### src/rtl/riscv_pkg.sv
// Shared fetch-side types and constants.
// Bubble encoding and fetch FSM states.
package riscv_pkg;

   localparam logic [31:0] NOP_INSTR = 32'h0000_0013;

   typedef enum logic [1:0] {
      IDLE,
      WAIT,
      DROP
   } fetch_state_t;

endpackage

### src/rtl/fetch_skid_buf.sv
// One-entry {instr,pc} holding buffer for a fetched word
// that could not enter IF/ID in the cycle it returned.
module fetch_skid_buf #(
   parameter int XLEN = 32
) (
   input  logic            clk,
   input  logic            rst,
   input  logic            load,
   input  logic            clear,
   input  logic [31:0]     wr_instr,
   input  logic [XLEN-1:0] wr_pc,
   output logic            valid,
   output logic [31:0]     instr,
   output logic [XLEN-1:0] pc
);

   always_ff @(posedge clk or posedge rst) begin
      if (rst) begin
         valid <= 1'b0;
         instr <= '0;
         pc    <= '0;
      end else begin
         if (clear)
            valid <= 1'b0;
         else if (load)
            valid <= 1'b1;
         if (load) begin
            instr <= wr_instr;
            pc    <= wr_pc;
         end
      end
   end

endmodule

### src/rtl/fetch_stage.sv
// IF stage with IF/ID register: owns the PC, keeps at most one
// fetch in flight, and feeds decode with words or NOP bubbles.
module fetch_stage #(
   parameter int              XLEN      = 32,
   parameter logic [XLEN-1:0] RESET_PC  = '0,
   parameter logic [31:0]     NOP_INSTR = riscv_pkg::NOP_INSTR
) (
   input  logic            clk,
   input  logic            rst,
   input  logic            stall_IF,
   input  logic            stall_ID,
   input  logic            flush_ID,
   input  logic            PCSrc_EX,
   input  logic [XLEN-1:0] PCTarget_EX,
   output logic            imem_req_valid,
   input  logic            imem_req_ready,
   output logic [XLEN-1:0] imem_addr,
   input  logic            imem_rsp_valid,
   input  logic [31:0]     imem_rsp_data,
   output logic [31:0]     instr_ID,
   output logic [XLEN-1:0] pc_ID,
   output logic [XLEN-1:0] pc_plus4_ID,
   output logic            valid_ID
);

   import riscv_pkg::fetch_state_t;
   import riscv_pkg::IDLE;
   import riscv_pkg::WAIT;
   import riscv_pkg::DROP;

   fetch_state_t    state;
   logic [XLEN-1:0] pc_IF;
   logic [XLEN-1:0] pc_req;
   logic            buf_valid;
   logic [31:0]     buf_instr;
   logic [XLEN-1:0] buf_pc;
   logic            fire;
   logic            rsp_take;
   logic            buf_load;
   logic            buf_clear;

   assign imem_req_valid = (state == IDLE) & ~buf_valid
                         & ~stall_IF & ~PCSrc_EX;
   assign imem_addr = pc_IF;
   assign fire      = imem_req_valid & imem_req_ready;
   // A redirect in the return cycle makes the word stale.
   assign rsp_take  = (state == WAIT) & imem_rsp_valid & ~PCSrc_EX;
   assign buf_load  = rsp_take & (stall_ID | flush_ID);
   assign buf_clear = PCSrc_EX | (buf_valid & ~flush_ID & ~stall_ID);

   fetch_skid_buf #(.XLEN(XLEN)) u_skid (
      .clk      (clk),
      .rst      (rst),
      .load     (buf_load),
      .clear    (buf_clear),
      .wr_instr (imem_rsp_data),
      .wr_pc    (pc_req),
      .valid    (buf_valid),
      .instr    (buf_instr),
      .pc       (buf_pc)
   );

   always_ff @(posedge clk or posedge rst) begin
      if (rst) begin
         state  <= IDLE;
         pc_IF  <= RESET_PC;
         pc_req <= '0;
      end else begin
         if (PCSrc_EX)
            pc_IF <= PCTarget_EX;
         else if (fire)
            pc_IF <= pc_IF + XLEN'(4);
         if (fire)
            pc_req <= pc_IF;
         case (state)
            IDLE: if (fire) state <= WAIT;
            WAIT: begin
               if (imem_rsp_valid)
                  state <= IDLE;
               else if (PCSrc_EX)
                  state <= DROP;
            end
            DROP: if (imem_rsp_valid) state <= IDLE;
            default: state <= IDLE;
         endcase
      end
   end

   always_ff @(posedge clk or posedge rst) begin
      if (rst) begin
         instr_ID    <= NOP_INSTR;
         pc_ID       <= '0;
         pc_plus4_ID <= '0;
         valid_ID    <= 1'b0;
      end else if (flush_ID) begin
         instr_ID <= NOP_INSTR;
         valid_ID <= 1'b0;
      end else if (stall_ID) begin
         valid_ID <= valid_ID;
      end else if (buf_valid) begin
         instr_ID    <= buf_instr;
         pc_ID       <= buf_pc;
         pc_plus4_ID <= buf_pc + XLEN'(4);
         valid_ID    <= 1'b1;
      end else if (rsp_take) begin
         instr_ID    <= imem_rsp_data;
         pc_ID       <= pc_req;
         pc_plus4_ID <= pc_req + XLEN'(4);
         valid_ID    <= 1'b1;
      end else begin
         instr_ID <= NOP_INSTR;
         valid_ID <= 1'b0;
      end
   end

   // Memory must be reset with the core; no response may land in IDLE.
   a_no_idle_rsp: assert property (@(posedge clk) disable iff (rst)
      !(state == IDLE && imem_rsp_valid));

endmodule

### config.mk
export PLATFORM = asap7
export DESIGN_NAME = fetch_stage
export DESIGN_NICKNAME = d
export VERILOG_FILES = /design/src/rtl/riscv_pkg.sv /design/src/rtl/fetch_skid_buf.sv /design/src/rtl/fetch_stage.sv
export SDC_FILE = /design/constraint.sdc
export NUM_CORES = 1
export LEC_CHECK = 0
export BUFFER_PORTS_ARGS = -buffer_cell BUFx2_ASAP7_75t_R
export CAP_MARGIN = 10
export CORE_MARGIN = 1
export CORE_UTILIZATION = 25
export CORNER = BC
export CTS_BUF_LIST = BUFx8_ASAP7_75t_R
export DETAILED_ROUTE_END_ITERATION = 10
export MAX_ROUTING_LAYER = M5
export PLACE_DENSITY = 0.5
export SETUP_SLACK_MARGIN = 50.0
export SYNTH_ARGS = -nofsm -noshare
export SYNTH_HDL_FRONTEND = slang
export SYNTH_SLANG_ARGS = --single-unit
### constraint.sdc
# times in ps, capacitances in fF
create_clock -name clk -period 880 [get_ports clk]
set_clock_uncertainty 15 [all_clocks]
set_input_delay 88 -clock clk [delete_from_list [all_inputs] [get_ports clk]]
set_output_delay 88 -clock clk [all_outputs]
set_load 2 [all_outputs]
# ---- After elaboration in Yosys (flattened, before gate mapping)
# Cells that the tools add are included.
dict set report classes {
  order_cmp 0
  bitwise 16
  n_mux 21
  shift 0
  n_addsub 3
  n_mul 0
  div_mod_pow 0
  reduce_logical 6
  eq_ne 6
}
# op n
set ops {}
lappend ops {{32-bit two-way mux} 10}
lappend ops {{32-bit by 3-bit adder with 32-bit output (second input constant)} 3}
lappend ops {{1-bit AND} 9}
lappend ops {{2-bit two-way mux} 4}
lappend ops {{1-bit two-way mux} 6}
lappend ops {{2-bit case mux with 3 select lines} 1}
lappend ops {{3-bit AND reduction} 2}
lappend ops {{2-bit nonzero test} 3}
lappend ops {{1-bit inverter} 5}
lappend ops {{2-bit inequality test (second input constant)} 2}
lappend ops {{3-bit inequality test (second input constant)} 1}
lappend ops {{2-bit by 1-bit == test with 1-bit output (second input constant)} 1}
lappend ops {{2-bit == test (second input constant)} 1}
lappend ops {{2-bit logical NOT} 1}
lappend ops {{2-bit by 1-bit inequality test with 1-bit output (second input constant)} 1}
lappend ops {{1-bit bitwise OR} 2}
dict set report word_totals {
  register_bits 228
  rom_bits 0
  ramBits 0
  out_inout_bits 130
  wordCells 62
  memories 0
  inputBits 72
  latchBits 0
}

# ---- Logic depth before layout (Yosys ltp)
# Gate-level depths: netlist (run 1).
dict set report depth {
  depth_word 7
  depth_mapped 9
}

# ---- Cells and area by module
# Synthesis (run 1) repeated with hierarchy kept, for this count alone.
dict set report hier_totals {
  cells_unflattened 1198
  area_unflattened_um2 171.475
}
# module n_inst area_per_inst_um2 seq_area_each_um2 cells_per_inst
set modules_own_cells {}
lappend modules_own_cells {fetch_stage 1 129.281 61.032 922}
lappend modules_own_cells {fetch_skid_buf 1 42.195 24.640 276}

# ---- Worst setup path before layout (run 1)
# Ideal clock, no wire load.
dict set report synth_path {
  path_kind {input to register}
  startpoint {input port imem_rsp_valid}
  endpoint {register pc_plus4_ID[8]}
  setup_time_ps 14.7
  path_stages 8
  t_required_ps 850.3
  path_slack_ps 604.7
  n_path_buf 3
  arrival_time_ps 245.7
  cell_sequence {INVx1 -> OR4x1 -> AO21x1 -> BUFx2 -> BUFx2 -> BUFx2 -> NAND2x1 -> OA21x2}
}
dict set report synth_via {
  elab_chain_cells 4
}
# element line
set synth_rtl {}
lappend synth_rtl {{start, declared} fetch_stage.sv:18} ;# input logic imem_rsp_valid,
lappend synth_rtl {{1-bit AND (2 in a row)} fetch_stage.sv:47} ;# assign rsp_take = (state == WAIT) & imem_rsp_valid & ~PCSrc_EX;
lappend synth_rtl {{2-bit nonzero test (no line)} -}
lappend synth_rtl {{3-bit AND reduction (no line)} -}
lappend synth_rtl {{end signal, assigned} fetch_stage.sv:103} ;# pc_plus4_ID <= buf_pc + XLEN'(4);
lappend synth_rtl {{end signal, assigned} fetch_stage.sv:108} ;# pc_plus4_ID <= pc_req + XLEN'(4);
lappend synth_rtl {{end, declared} fetch_stage.sv:22} ;# output logic [XLEN-1:0] pc_plus4_ID,
# Every way passes these cells.
# A chain may end at the register's enable or synchronous reset.

# ---- Worst setup path after layout (run 1)
dict set report layout_path {
  startpoint {input port PCSrc_EX}
  endpoint {register u_skid.instr[5]}
}
dict set report layout_via {
  elab_chain_cells 3
}
# element line
set layout_rtl {}
lappend layout_rtl {{start, declared} fetch_stage.sv:13} ;# input logic PCSrc_EX,
lappend layout_rtl {{1-bit inverter} fetch_stage.sv:47}
lappend layout_rtl {{1-bit AND} fetch_stage.sv:47}
lappend layout_rtl {{1-bit AND} fetch_stage.sv:48} ;# assign buf_load = rsp_take & (stall_ID | flush_ID);
lappend layout_rtl {{end signal, assigned} fetch_skid_buf.sv:28} ;# instr <= wr_instr;
lappend layout_rtl {{end, declared} fetch_skid_buf.sv:13} ;# output logic [31:0] instr,
# Every way passes these cells.

==> results.txt, run 1 <==
The flow ran to the end, and the final reports show no timing, DRC or antenna violations. The total DRC errors in the routed layout came out at 0. The overall track demand over capacity in global routing is 8.43%. The post-synthesis sequential area ratio is 50.6%. The maximum fanout count along the critical path is 67.

The gate count of the mapped netlist is 1161. The number of warnings reported in the yosys synthesis log is 1. The latest clock arrival within the worst-skew pair came out at 67 ps.

The final max-slew violation count came out at 0. The data arrival time at the worst-slack endpoint is 504 ps. Combinational cells account for 28.9% of the total power. The total clock buffers created by CTS came out at 29. The number of hold violations in the final report is 0. The number of setup buffers added after CTS is 0. The clock root buffer is BUFx8. The maximum root-to-sink buffer count is 3. The number of hold buffers added after cts came out at 0.

The initial cell density of the core came out at 25.2%. Setup repair after global routing left no endpoint under its margin. The number of gates resized after cts is 0.

Cell internal power was estimated by the tool at 841 µW. The power density normalized to cell area is 6080 nW/µm². The minimum clock period came out at 470 ps. Compared with the post-synthesis result, the final layout area differs by 20.0%. The worst-margin pin slew came out at 300 ps.

Entering global routing, the biggest net connects 127 pins. Using the TritonRoute via totals, the vias-per-cell ratio works out to 6.75. The routed layout has 12200 vias. The part of the power in the clock network came out at 27.1%. STA classifies the critical path startpoint as an input port. The maximum clock frequency is 2.13 GHz. The critical path in this run is classified as input port to flop. The via count of the first global-routing pass is 10800. For this run, the number of standard cells in the final layout without fillers is 1811. After synthesis the netlist holds a flip-flop and latch count of 226. The max capacitance violation total came out at 0. The total instance count after detailed placement came out at 1761.

The clock sink total came out at 226. The switching share of total power came out at 31.9%. The power consumption came out at 1240 µW. Measured against its own limit, the worst slew margin works out to 6.31%. The layout filler cell count came out at 3211. Hold is met by 19.3 ps.

The reg-to-reg critical path startpoint is u_skid.valid. The length in cells of the worst reg-to-reg path is 5. The area of the multi-input gates is 70.1 µm². In this run, distinct cell masters in the synthesized netlist total 37.

The final layout contains 1623 nets. The mapped cell area is 169 µm². The floorplan row count is 96. After routing, the total negative slack on setup checks comes to 0 ps.

For flop-to-flop paths, the worst setup slack is 435 ps. In this run the critical register-to-register path is captured at pc_plus4_ID[26]. The number of levels in the clock H-tree is 1.

The total net switching power came out at 395 µW. The sum of net half-perimeters after detailed placement came out at 3060 µm. The area of the core came out at 673 µm². A synthesized cell averages 0.146 µm². The count of inserted antenna diode cells came out at 0. The endpoint kind of the worst setup timing path is a flop. In this run the worst setup path terminates at u_skid.instr[5]. The standby leakage power is 0.0962 µW. The mean routed wirelength per cell came out at 2.39 µm. The first-pass GRT wire length came out at 6510 µm. The worst hold-check path type is input port to flop. The congestion estimate from routability-driven global placement came to 0.572. The number of primary I/O pins is 202.

During placement, the flow inserted port buffers numbering 201. The worst-case IR drop observed on VDD is 0.00161 V. The antenna violation net count after detailed routing is 0. The TritonCTS clock tree is built.

The fraction of the cycle the final worst path needs is 53.4%. The height of the die is 28.0 µm. After clock tree synthesis, the clock-pin slew on the worst setup and hold paths is 11 ps. The floorplan step defined a die boundary enclosing 785 µm².

After global routing the overflow that remains totals 0. The final routed wirelength across all metal layers came out at 4330 µm. The register cell area after layout came out at 85.7 µm².

The share of total power in sequential cells came out at 44.0%. The final setup violation count came out at 0. The number of detailed-routing iterations run before antenna repair came out at 3.

Measured along the x axis, the die boundary spans 28.0 µm. The number of violations reported at the end of detailed-routing iteration 0 came out at 274. STA puts the critical path data required time at 914 ps. The share of final-layout standard cells stronger than drive strength 1 is 30.3%. The launching element of the worst setup path is PCSrc_EX.
[cells by family (layout without fill, tap and decap cells)]
kind of cell	count (synthesis)	after routing	share of synthesized area, %
other	1	226	0.0258
buffers and inverters	257	441	8.02
xor gates and xnor gates	17	17	1.61
AOI/OAI and AO/OA	357	357	23.7
and+or+nand+nor	303	303	16.1
DFF	226	226	50.6
[worst min-delay path by stage]
stage / start / endpoint / slack [ps] / depth (start not counted)
final: PCTarget_EX[4] / imem_addr[4] / 19 / 2
after global routing: PCTarget_EX[4] / imem_addr[4] / 16 / 2
after CTS: PCTarget_EX[4] / imem_addr[4] / 14 / 2
after detailed placement: instr_ID[18] / instr_ID[18] / 24 / 1
after global placement: instr_ID[23] / instr_ID[23] / 23 / 1
after floorplan: instr_ID[0] / instr_ID[0] / 22 / 1
[critical path, cell delays in order]
cell	delay, ps
BUFx2	36
INVx1	52
AND3x1	30
AND2x2	45
NAND2x2	67
BUFx3	63
NAND2x1	28
OA21x2	19
[stage by stage]
| step | util [%] | worst slack, ps | instance area (µm²) |
|---|---|---|---|
| 4_1_cts | 30.2 | 435 | 203 |
| 6_report | 30.2 | 410 | 203 |
| 5_1_grt | 30.2 | 390 | 203 |
| 3_3_place_gp | 29.1 | 378 | 196 |
| 3_5_place_dp | 29.1 | 374 | 196 |
| 2_1_floorplan | - | 190 | 179 |
[state kept, by name, summed over array words and instances, names as in the netlist]
signal / flops
imem_addr: 32
instr_ID: 32
pc_ID: 32
pc_plus4_ID: 30
pc_req: 32
state: 2
u_skid.instr: 32
u_skid.pc: 32
u_skid.valid: 1
valid_ID: 1
[layout make-up]
type / count / share of cell area [%]
Clock buffer: 36 / 3.10
Clock inverter: 14 / 0.366
Inverter: 181 / 3.92
Multi-Input combinational cell: 677 / 34.5
Sequential cell: 226 / 42.2
Tap cell: 241 / 3.46
Tie cell: 226 / 4.86
Timing Repair Buffer: 210 / 7.63
[synth_stat cells]
master	number	area share, %
NOR2x1	28	1.4
AND2x2	51	2.6
NAND2x1	84	4.3
AO21x1	109	5.6
AND5x1	2	0.14
NOR3x1	2	0.19
OA211x2	10	0.69
OA22x2	29	2.5
OR2x2	24	1.2
XOR2x2	11	1.0
AND4x1	4	0.24
TIEHIx1	1	0.026
NAND3x1	1	0.095
AO22x1	1	0.077
BUFx2	73	3.1
OR4x1	21	1.3
OA31x2	1	0.13
AOI221x1	6	0.72
AO32x1	17	1.2
AOI22x1	3	0.26
AO221x1	4	0.34
DFFASRHQNx1	226	51
OR5x1	2	0.14
AND3x1	50	2.6
OA33x2	2	0.17
OR3x1	34	1.8
INVx2	1	0.034
INVx1	180	4.6
XNOR2x2	6	0.57
OAI22x1	30	2.6
BUFx3	2	0.10
AO222x2	4	0.41
BUFx6f	1	0.086
AOI21x1	52	3.6
OA21x2	82	4.9
AO21x2	1	0.060
OAI21x1	6	0.41
[per-layer routing]
metal  GRT usage, %  routed length, µm
M7                -                  0
M6                -                  0
M5             1.94                186
M4             1.24                288
M3             11.1               1830
M2             17.7               2020
[power groups by stage]
stage               Combinational [µW]  Clock, µW  Sequential, µW
floorplan                          276          0             544
global placement                   358          0             551
detailed placement                 360          0             551
CTS                                361        342             544
global route                       377        355             550
finish                             357        335             544
[placed cells by master (no fill, tap or decap), types with 2 or more instances in the layout]
cell,count
AND2x2,51
AND3x1,50
AND4x1,4
AND5x1,2
AO21x1,108
AO21x2,2
AO221x1,4
AO222x2,4
AO32x1,17
AOI21x1,52
AOI221x1,6
AOI22x1,3
BUFx2,201
BUFx3,8
BUFx8,36
DFFASRHQNx1,226
INVx1,189
INVx2,3
INVx3,2
NAND2x1,83
NOR2x1,28
NOR3x1,2
OA211x2,10
OA21x2,82
OA22x2,29
OA33x2,2
OAI21x1,6
OAI22x1,30
OR2x2,24
OR3x1,34
OR4x1,21
OR5x1,2
TIEHIx1,226
XNOR2x2,6
XOR2x2,11
(Power assumes the default switching activity.)
==> inputs of run 2 (changes only) <==
==> constraint.sdc (replaced) <==
# times in ps, capacitances in fF
create_clock -name clk -period 450 [get_ports clk]
set_clock_uncertainty 15 [all_clocks]
set_input_delay 45 -clock clk [delete_from_list [all_inputs] [get_ports clk]]
set_output_delay 45 -clock clk [all_outputs]
set_load 2 [all_outputs]
==> run 2 against run 1 <==
Sequential power is 95% higher. Setup slack got worse by 320 ps. Sequential share of layout area down 2.6 points. Count of clock-buffer cells in the layout stayed put. Largest power group unchanged.
==> results.txt, run 2 (same netlist as run 1, synthesis figures left out) <==
The area of the core came out at 673 µm² (unchanged). The part of the power in the clock network is 27.2% (was 27.1%). The worst relative slew slack came out at 40.1% (was 6.31%). The maximum fanout count along the critical path is 39 (was 67).

Commonest non-fill, non-tap cells in the layout: 363 x BUFx2, 226 x DFFASRHQNx1, 226 x TIEHIx1 (was 226 x DFFASRHQNx1, 226 x TIEHIx1, 201 x BUFx2). The fraction of the cycle the final worst path needs came out at 79.1%. The length in cells of the worst reg-to-reg path is 6 (was 5). The max capacitance violation total came out at 0 (unchanged). The power density normalized to cell area came out at 11500 nW/µm² (was 6080 nW/µm²). The overall track demand over capacity in global routing came out at 8.72% (was 8.43%). The launching element of the worst setup path is u_skid.valid (was PCSrc_EX). Status: complete, no violations (unchanged). The number of detailed-routing iterations run before antenna repair came out at 4 (was 3). The number of hold violations in the final report was 0 (unchanged). The clock-pin slew on the worst setup and hold paths is 12 ps (was 11 ps). The total net switching power came out at 803 µW (was 395 µW). The weighted congestion at the end of routability-driven global placement came out at 0.583 (was 0.572). The library cell used most frequently in the layout, excluding fill and tap cells, is BUFx2. The final net count came to 1797 (was 1623). The first-pass GRT wire length came out at 6830 µm (was 6510 µm). The endpoint kind of the worst setup timing path is a flop (unchanged). The final routed wirelength across all metal layers was 4470 µm (was 4330 µm). The pin count of the biggest net entering global routing is 88 (was 127). The number of gates resized after cts came to 0 (unchanged). The count of input and output buffers is 201 (unchanged).

The total congestion overflow after global routing is 0 (unchanged). The TritonCTS clock tree is built (unchanged). The mean routed wirelength per cell is 2.25 µm (was 2.39 µm).

The final setup violation count came out at 0 (unchanged). The setup total negative slack came to 0 ps (unchanged). The worst-margin pin slew came to 192 ps (was 300 ps). The reg-to-reg critical path startpoint was u_skid.valid (unchanged). The logic gate share of total power is 30.1% (was 28.9%). The minimum hold slack was 4.16 ps (was 19.3 ps). The share of total power in sequential cells was 42.7% (was 44.0%). The switching share of total power came to 32.3% (was 31.9%). The maximum root-to-sink buffer count came to 3 (unchanged). The layout filler cell count is 3270 (was 3211). The initial cell density of the core came out at 25.2% (unchanged). The share of final-layout standard cells stronger than drive strength 1 was 37.6% (was 30.3%). The antenna violation net count after detailed routing came to 0 (unchanged).

The category of the worst setup path launch point was a flop (was input port). The clock sink total is 226 (unchanged). The data required time at the worst endpoint is 494 ps (was 914 ps). The cell area after placement came out at 198 µm² (was 196 µm²). The final max-slew violation count came to 0 (unchanged). The height of the die is 28.0 µm (unchanged). The count of inserted antenna diode cells came out at 0 (unchanged). The data arrival time at the worst-slack endpoint is 400 ps (was 504 ps). The cell area after layout is 217 µm² (was 203 µm²).

The via count of the first global-routing pass came out at 12000 (was 10800). Setup repair after global routing missed its margin: no (unchanged). The non-filler instance count after layout is 1989 (was 1811).

The post-CTS setup-driven buffer insertion count is 0 (unchanged). The latest clock arrival within the worst-skew pair is 66 ps (was 67 ps). The total die area came out at 785 µm² (unchanged). The total instance count after detailed placement came out at 1773 (was 1761).

The number of levels in the clock H-tree is 1 (unchanged). The relative area change from synthesis to final layout was 28.0% (was 20.0%). The total DRC errors in the routed layout is 0 (unchanged). The internal power is 1690 µW (was 841 µW). The worst vdd rail ir drop is 0.00313 V (was 0.00161 V). The number of violations reported at the end of detailed-routing iteration 0 came out at 340 (was 274).

The slack of the worst reg-to-reg path came out at 94 ps (was 435 ps). The worst hold-check path type is input port to asynchronous set/reset pin (was input port to flop). The number of primary I/O pins came out at 202 (unchanged). The vias after detailed routing is 13000 (was 12200). The minimum clock period came out at 356 ps. The final design utilization came out at 32.2% (was 30.2%).

The total clock buffers created by CTS came out at 29 (unchanged). The floorplan row count came out at 96 (unchanged). The width of the die is 28.0 µm (unchanged). Derived from the worst setup path, the maximum achievable clock frequency is 2.81 GHz. The via density per instance came to 6.54 (was 6.75).

The classification of the worst setup path is flop to flop (was input port to flop). The sum of net half-perimeters after detailed placement came out at 3130 µm (was 3060 µm). The standby leakage power came out at 0.106 µW (was 0.0962 µW).

The clock root buffer is BUFx8 (unchanged). The reg-to-reg critical path endpoint is pc_plus4_ID[26] (unchanged).
==> run 2: cell count changes in the layout (fill, tap and decap cells not counted), sizes merged <==
cell / previous run / this run
INV: 195 / 199
BUF: 246 / 420
==> run 2: critical path: stages, from the launching register on <==
cell and delay, ps:
DFFASRHQNx1 77, INVx2 62, AO21x2 44, OR3x1 46, OR4x1 41, OR4x1 28, OA211x2 27
==> run 2: per-layer routing <==
metal | GRT usage, % | up-vias | part of all wire, % | wire (µm)
M1 | - | 4800 | - | -
M4 | 1.69 | 160 | 7.0 | 314
M2 | 17.9 | 7420 | 46 | 2070
M7 | - | - | 0 | 0
M3 | 11.7 | 635 | 43 | 1910
M5 | 1.91 | 0 | 4.0 | 178
M6 | - | 0 | 0 | 0
==> run 2: what timing repair did <==
item | 4_1_cts | 5_1_grt
endpoints found under the hold margin | 131 | 3
hold buffers | 159 | 3
setup endpoints to repair | 0 | 0
==> run 2: how the worst max path moves through the flow <==
stage | endpoint | depth (start not counted)
after floorplan | instr_ID[0] | 1
after global placement | imem_addr[24] | 7
after detailed placement | imem_addr[24] | 7
after CTS | pc_plus4_ID[26] | 6
after global routing | pc_plus4_ID[26] | 6
final | pc_plus4_ID[26] | 6
==> run 2: final cells by class <==
cell class | count | area, µm² | share of cell area, %
well taps | 241 | 7.03 | 3.24
clock buffers | 36 | 6.30 | 2.91
repair buffers | 384 | 28.6 | 13.2
inverters | 181 | 7.99 | 3.69
flip-flops and latches | 226 | 85.7 | 39.5
clock inverters | 18 | 1.08 | 0.498
multi-input cells | 677 | 70.1 | 32.4
tie cells | 226 | 9.89 | 4.56
==> run 2: power groups by stage <==
stage | registers [µW] | logic [µW] | clock network, µW
3_5_place_dp | 1080 | 706 | 0
5_1_grt | 1080 | 791 | 717
6_report | 1060 | 749 | 676
2_1_floorplan | 1060 | 539 | 0
4_1_cts | 1060 | 755 | 689
3_3_place_gp | 1080 | 703 | 0
==> run 2: per-stage QoR <==
step | setup slack [ps] | power (µW)
after CTS | 98.1 | 2510
after global placement | 103 | 1780
final | 93.8 | 2490
after global routing | 82.2 | 2580
after detailed placement | 97.0 | 1780
after floorplan | 93.0 | 1600
==> inputs of run 3 (changes only) <==
==> constraint.sdc (replaced) <==
# times in ps, capacitances in fF
create_clock -name clk -period 370 [get_ports clk]
set_clock_uncertainty 15 [all_clocks]
set_input_delay 37 -clock clk [delete_from_list [all_inputs] [get_ports clk]]
set_output_delay 37 -clock clk [all_outputs]
set_load 2 [all_outputs]
==> run 3 against run 2 <==
Cell count up 3.1%. Die area unchanged. Critical path type unchanged. Sequential share of layout area down 0.87 points.
==> results.txt, run 3 (same netlist as run 1, synthesis figures left out) <==
The width of the die came out at 28.0 µm (unchanged). The final net count is 1862 (was 1797). The number of violations reported at the end of detailed-routing iteration 0 is 287 (was 340). The worst hold-check path type is input port to flop (was input port to asynchronous set/reset pin). The clock sink total is 226 (unchanged). The mean routed wirelength per cell came out at 2.22 µm (was 2.25 µm).

The total net switching power came out at 979 µW (was 803 µW). The cell depth of the worst setup path came to 7 (was 6). The area of the multi-input gates came out at 70.2 µm² (was 70.1 µm²).

The minimum clock period came out at 316 ps (was 356 ps). The setup total negative slack came out at 0 ps (unchanged). The share of total power in sequential cells came out at 42.1% (was 42.7%). The data arrival time at the worst-slack endpoint is 361 ps (was 400 ps).

The length in cells of the worst reg-to-reg path came out at 7 (was 6). The final design utilization came out at 32.9% (was 32.2%). The final setup violation count came to 0 (unchanged). The category of the worst setup path launch point was a flop (unchanged). The total die area came out at 785 µm² (unchanged).

The clock root buffer was BUFx8 (unchanged). The final worst slack was 54.4 ps (was 93.8 ps). The last element of the critical path is pc_plus4_ID[26] (unchanged). The first-pass GRT wire length came out at 6870 µm (was 6830 µm).

The count of inserted antenna diode cells came out at 0 (unchanged). The antenna violation net count after detailed routing came to 0 (unchanged). The overall track demand over capacity in global routing is 8.82% (was 8.72%). The most frequent cell on the critical path was OR4x1 (unchanged).

The launching element of the worst setup path was u_skid.valid (unchanged). The slack of the worst reg-to-reg path came out at 54 ps (was 94 ps). The worst hold path passes through 6 cells. The classification of the worst setup path was flop to flop (unchanged). The maximum root-to-sink buffer count was 3 (unchanged). The layout filler cell count is 3323 (was 3270). The final max-slew violation count came out at 0 (unchanged). The relative area change from synthesis to final layout came out at 30.9% (was 28.0%). The maximum fanout count along the critical path is 54 (was 39). The buffers plus inverters on the worst setup path came out at 1 (unchanged). The weighted congestion at the end of routability-driven global placement is 0.594 (was 0.583). The total clock buffers created by CTS is 29 (unchanged). The via density per instance was 6.48 (was 6.54). The clock-pin slew on the worst setup and hold paths came to 12 ps (about the same). The initial cell density of the core is 25.2% (unchanged).

Critical path cell sequence: BUFx6f > OR4x1 > OA31x2 > OR3x2 > OR4x1 > OR4x1 > OA211x2 (was INVx2 > AO21x2 > OR3x1 > OR4x1 > OR4x1 > OA211x2). The number of primary I/O pins came out at 202 (unchanged). The standby leakage power was 0.110 µW (was 0.106 µW).

The pin count of the biggest net entering global routing came to 69 (was 88). The number of levels in the clock H-tree is 1 (unchanged). The count of input and output buffers came out at 201 (unchanged). The reg-to-reg critical path endpoint was pc_plus4_ID[26] (unchanged). The total DRC errors in the routed layout is 0 (unchanged). The latest clock arrival within the worst-skew pair came out at 67 ps (was 66 ps). The worst vdd rail ir drop is 0.00354 V (was 0.00313 V). The worst relative slew slack came to 51.4% (was 40.1%). The part of the power in the clock network came out at 26.9% (was 27.2%). The fraction of the cycle the final worst path needs was 85.3% (was 79.1%). The logic gate share of total power is 31.0% (was 30.1%). The category of cells accounting for the largest share of critical-path delay is simple AND/OR/NAND/NOR gates (unchanged). The reg-to-reg critical path startpoint is u_skid.valid (unchanged). The switching share of total power came out at 32.0% (was 32.3%). The TritonCTS clock tree is built (unchanged). The final routed wirelength across all metal layers came to 4550 µm (was 4470 µm).

Status: complete, no violations (unchanged). The number of detailed-routing iterations run before antenna repair was 4 (unchanged). The worst slack after detailed placement was 59.1 ps (was 97.0 ps). The area of the core is 673 µm² (unchanged).

The data required time at the worst endpoint came to 415 ps (was 494 ps). Commonest non-fill, non-tap cells in the layout: 419 x BUFx2, 226 x DFFASRHQNx1, 226 x TIEHIx1 (was 363 x BUFx2, 226 x DFFASRHQNx1, 226 x TIEHIx1). The register cell area after layout came out at 85.7 µm² (unchanged). The via count of the first global-routing pass is 12100 (was 12000). The internal power is 2080 µW (was 1690 µW).

The height of the die is 28.0 µm (unchanged). The total instance count after detailed placement is 1779 (was 1773). The number of hold violations in the final report is 0 (unchanged). The maximum clock frequency is 3.17 GHz (was 2.81 GHz).

The maximum single-stage delay on the critical path came out at 45 ps (was 77 ps). The total congestion overflow after global routing came out at 0 (unchanged). The worst-margin pin slew is 155 ps (was 192 ps). The max capacitance violation total is 0 (unchanged). The non-filler instance count after layout was 2051 (was 1989). The vias after detailed routing came out at 13300 (was 13000). The share of final-layout standard cells stronger than drive strength 1 is 39.7% (was 37.6%).

Setup repair after global routing missed its margin: no (unchanged). The most common library cell in the layout ignoring fill and taps is BUFx2 (unchanged). The floorplan row count was 96 (unchanged).

The sum of net half-perimeters after detailed placement came out at 3210 µm (was 3130 µm). The cell with the largest stage delay on the worst path is DFFASRHQNx1 (unchanged). The endpoint kind of the worst setup timing path was a flop (unchanged).

The power density normalized to cell area is 13800 nW/µm² (was 11500 nW/µm²).
run 3: changes by cell type in the layout (fill, tap and decap cells not counted):
| cell | before | now |
|---|---|---|
| BUFx2 | 363 | 419 |
| BUFx3 | 17 | 22 |
| BUFx6f | 3 | 7 |
| INVx3 | 5 | 1 |
| INVx2 | 7 | 5 |
| BUFx12f | 1 | 0 |
| BUFx8 | 36 | 37 |
| INVx1 | 185 | 186 |
| INVx6 | 0 | 1 |
| OR3x2 | 0 | 1 |
run 3: through the flow:
stage | power [µW] | hold WS [ps] | instance area (µm²)
finish | 3060 | 4.99 | 222
detailed placement | 2170 | 23.6 | 198
global placement | 2170 | 23.3 | 198
CTS | 3080 | 0.168 | 221
global route | 3180 | 1.15 | 222
floorplan | 1940 | 22.2 | 179
run 3: how the worst min path moves through the flow:
stage / start / endpoint
after CTS: imem_rsp_data[13] / instr_ID[13]
final: imem_rsp_data[28] / instr_ID[28]
after global routing: imem_rsp_data[9] / instr_ID[9]
after floorplan: instr_ID[0] / instr_ID[0]
after global placement: instr_ID[27] / instr_ID[27]
after detailed placement: instr_ID[23] / instr_ID[23]
run 3: worst register-to-register path, stage by stage (launching register included):
cell and delay, ps:
DFFASRHQNx1 45, BUFx6f 22, OR4x1 72, OA31x2 29, OR3x2 35, OR4x1 38
OR4x1 28, OA211x2 26
run 3: power by group through the flow:
stage / sequential (µW) / clock [µW] / combinational, µW
after floorplan: 1280 / 0 / 656
after global placement: 1310 / 0 / 860
after detailed placement: 1310 / 0 / 865
after CTS: 1290 / 839 / 952
after global routing: 1300 / 872 / 1000
final: 1290 / 824 / 948
run 3: timing repair:
action / 4_1_cts / 5_1_grt
setup buffers: 0 / 2
hold buffers: 218 / 0
endpoints found under the hold margin: 163 / 0
setup endpoints to repair: 0 / 19
gates resized for setup: 0 / 1
run 3: routing by layer:
| layer | wire length [µm] | vias up | share of wire (%) | track usage, % |
|---|---|---|---|---|
| M5 | 160 | 0 | 3.5 | 1.80 |
| M6 | 0 | 0 | 0 | - |
| M4 | 336 | 161 | 7.4 | 1.43 |
| M3 | 2010 | 665 | 44 | 12.3 |
| M7 | 0 | - | 0 | - |
| M2 | 2040 | 7540 | 45 | 17.8 |
| M1 | - | 4929 | - | - |
run 3: cell type report:
class                           count  area share (%)
Clock inverter                     14           0.375
Timing Repair Buffer              448            15.1
Multi-Input combinational cell    678            31.7
Inverter                          181            3.61
Sequential cell                   226            38.7
Tap cell                          241            3.17
Clock buffer                       37            2.92
Tie cell                          226            4.46
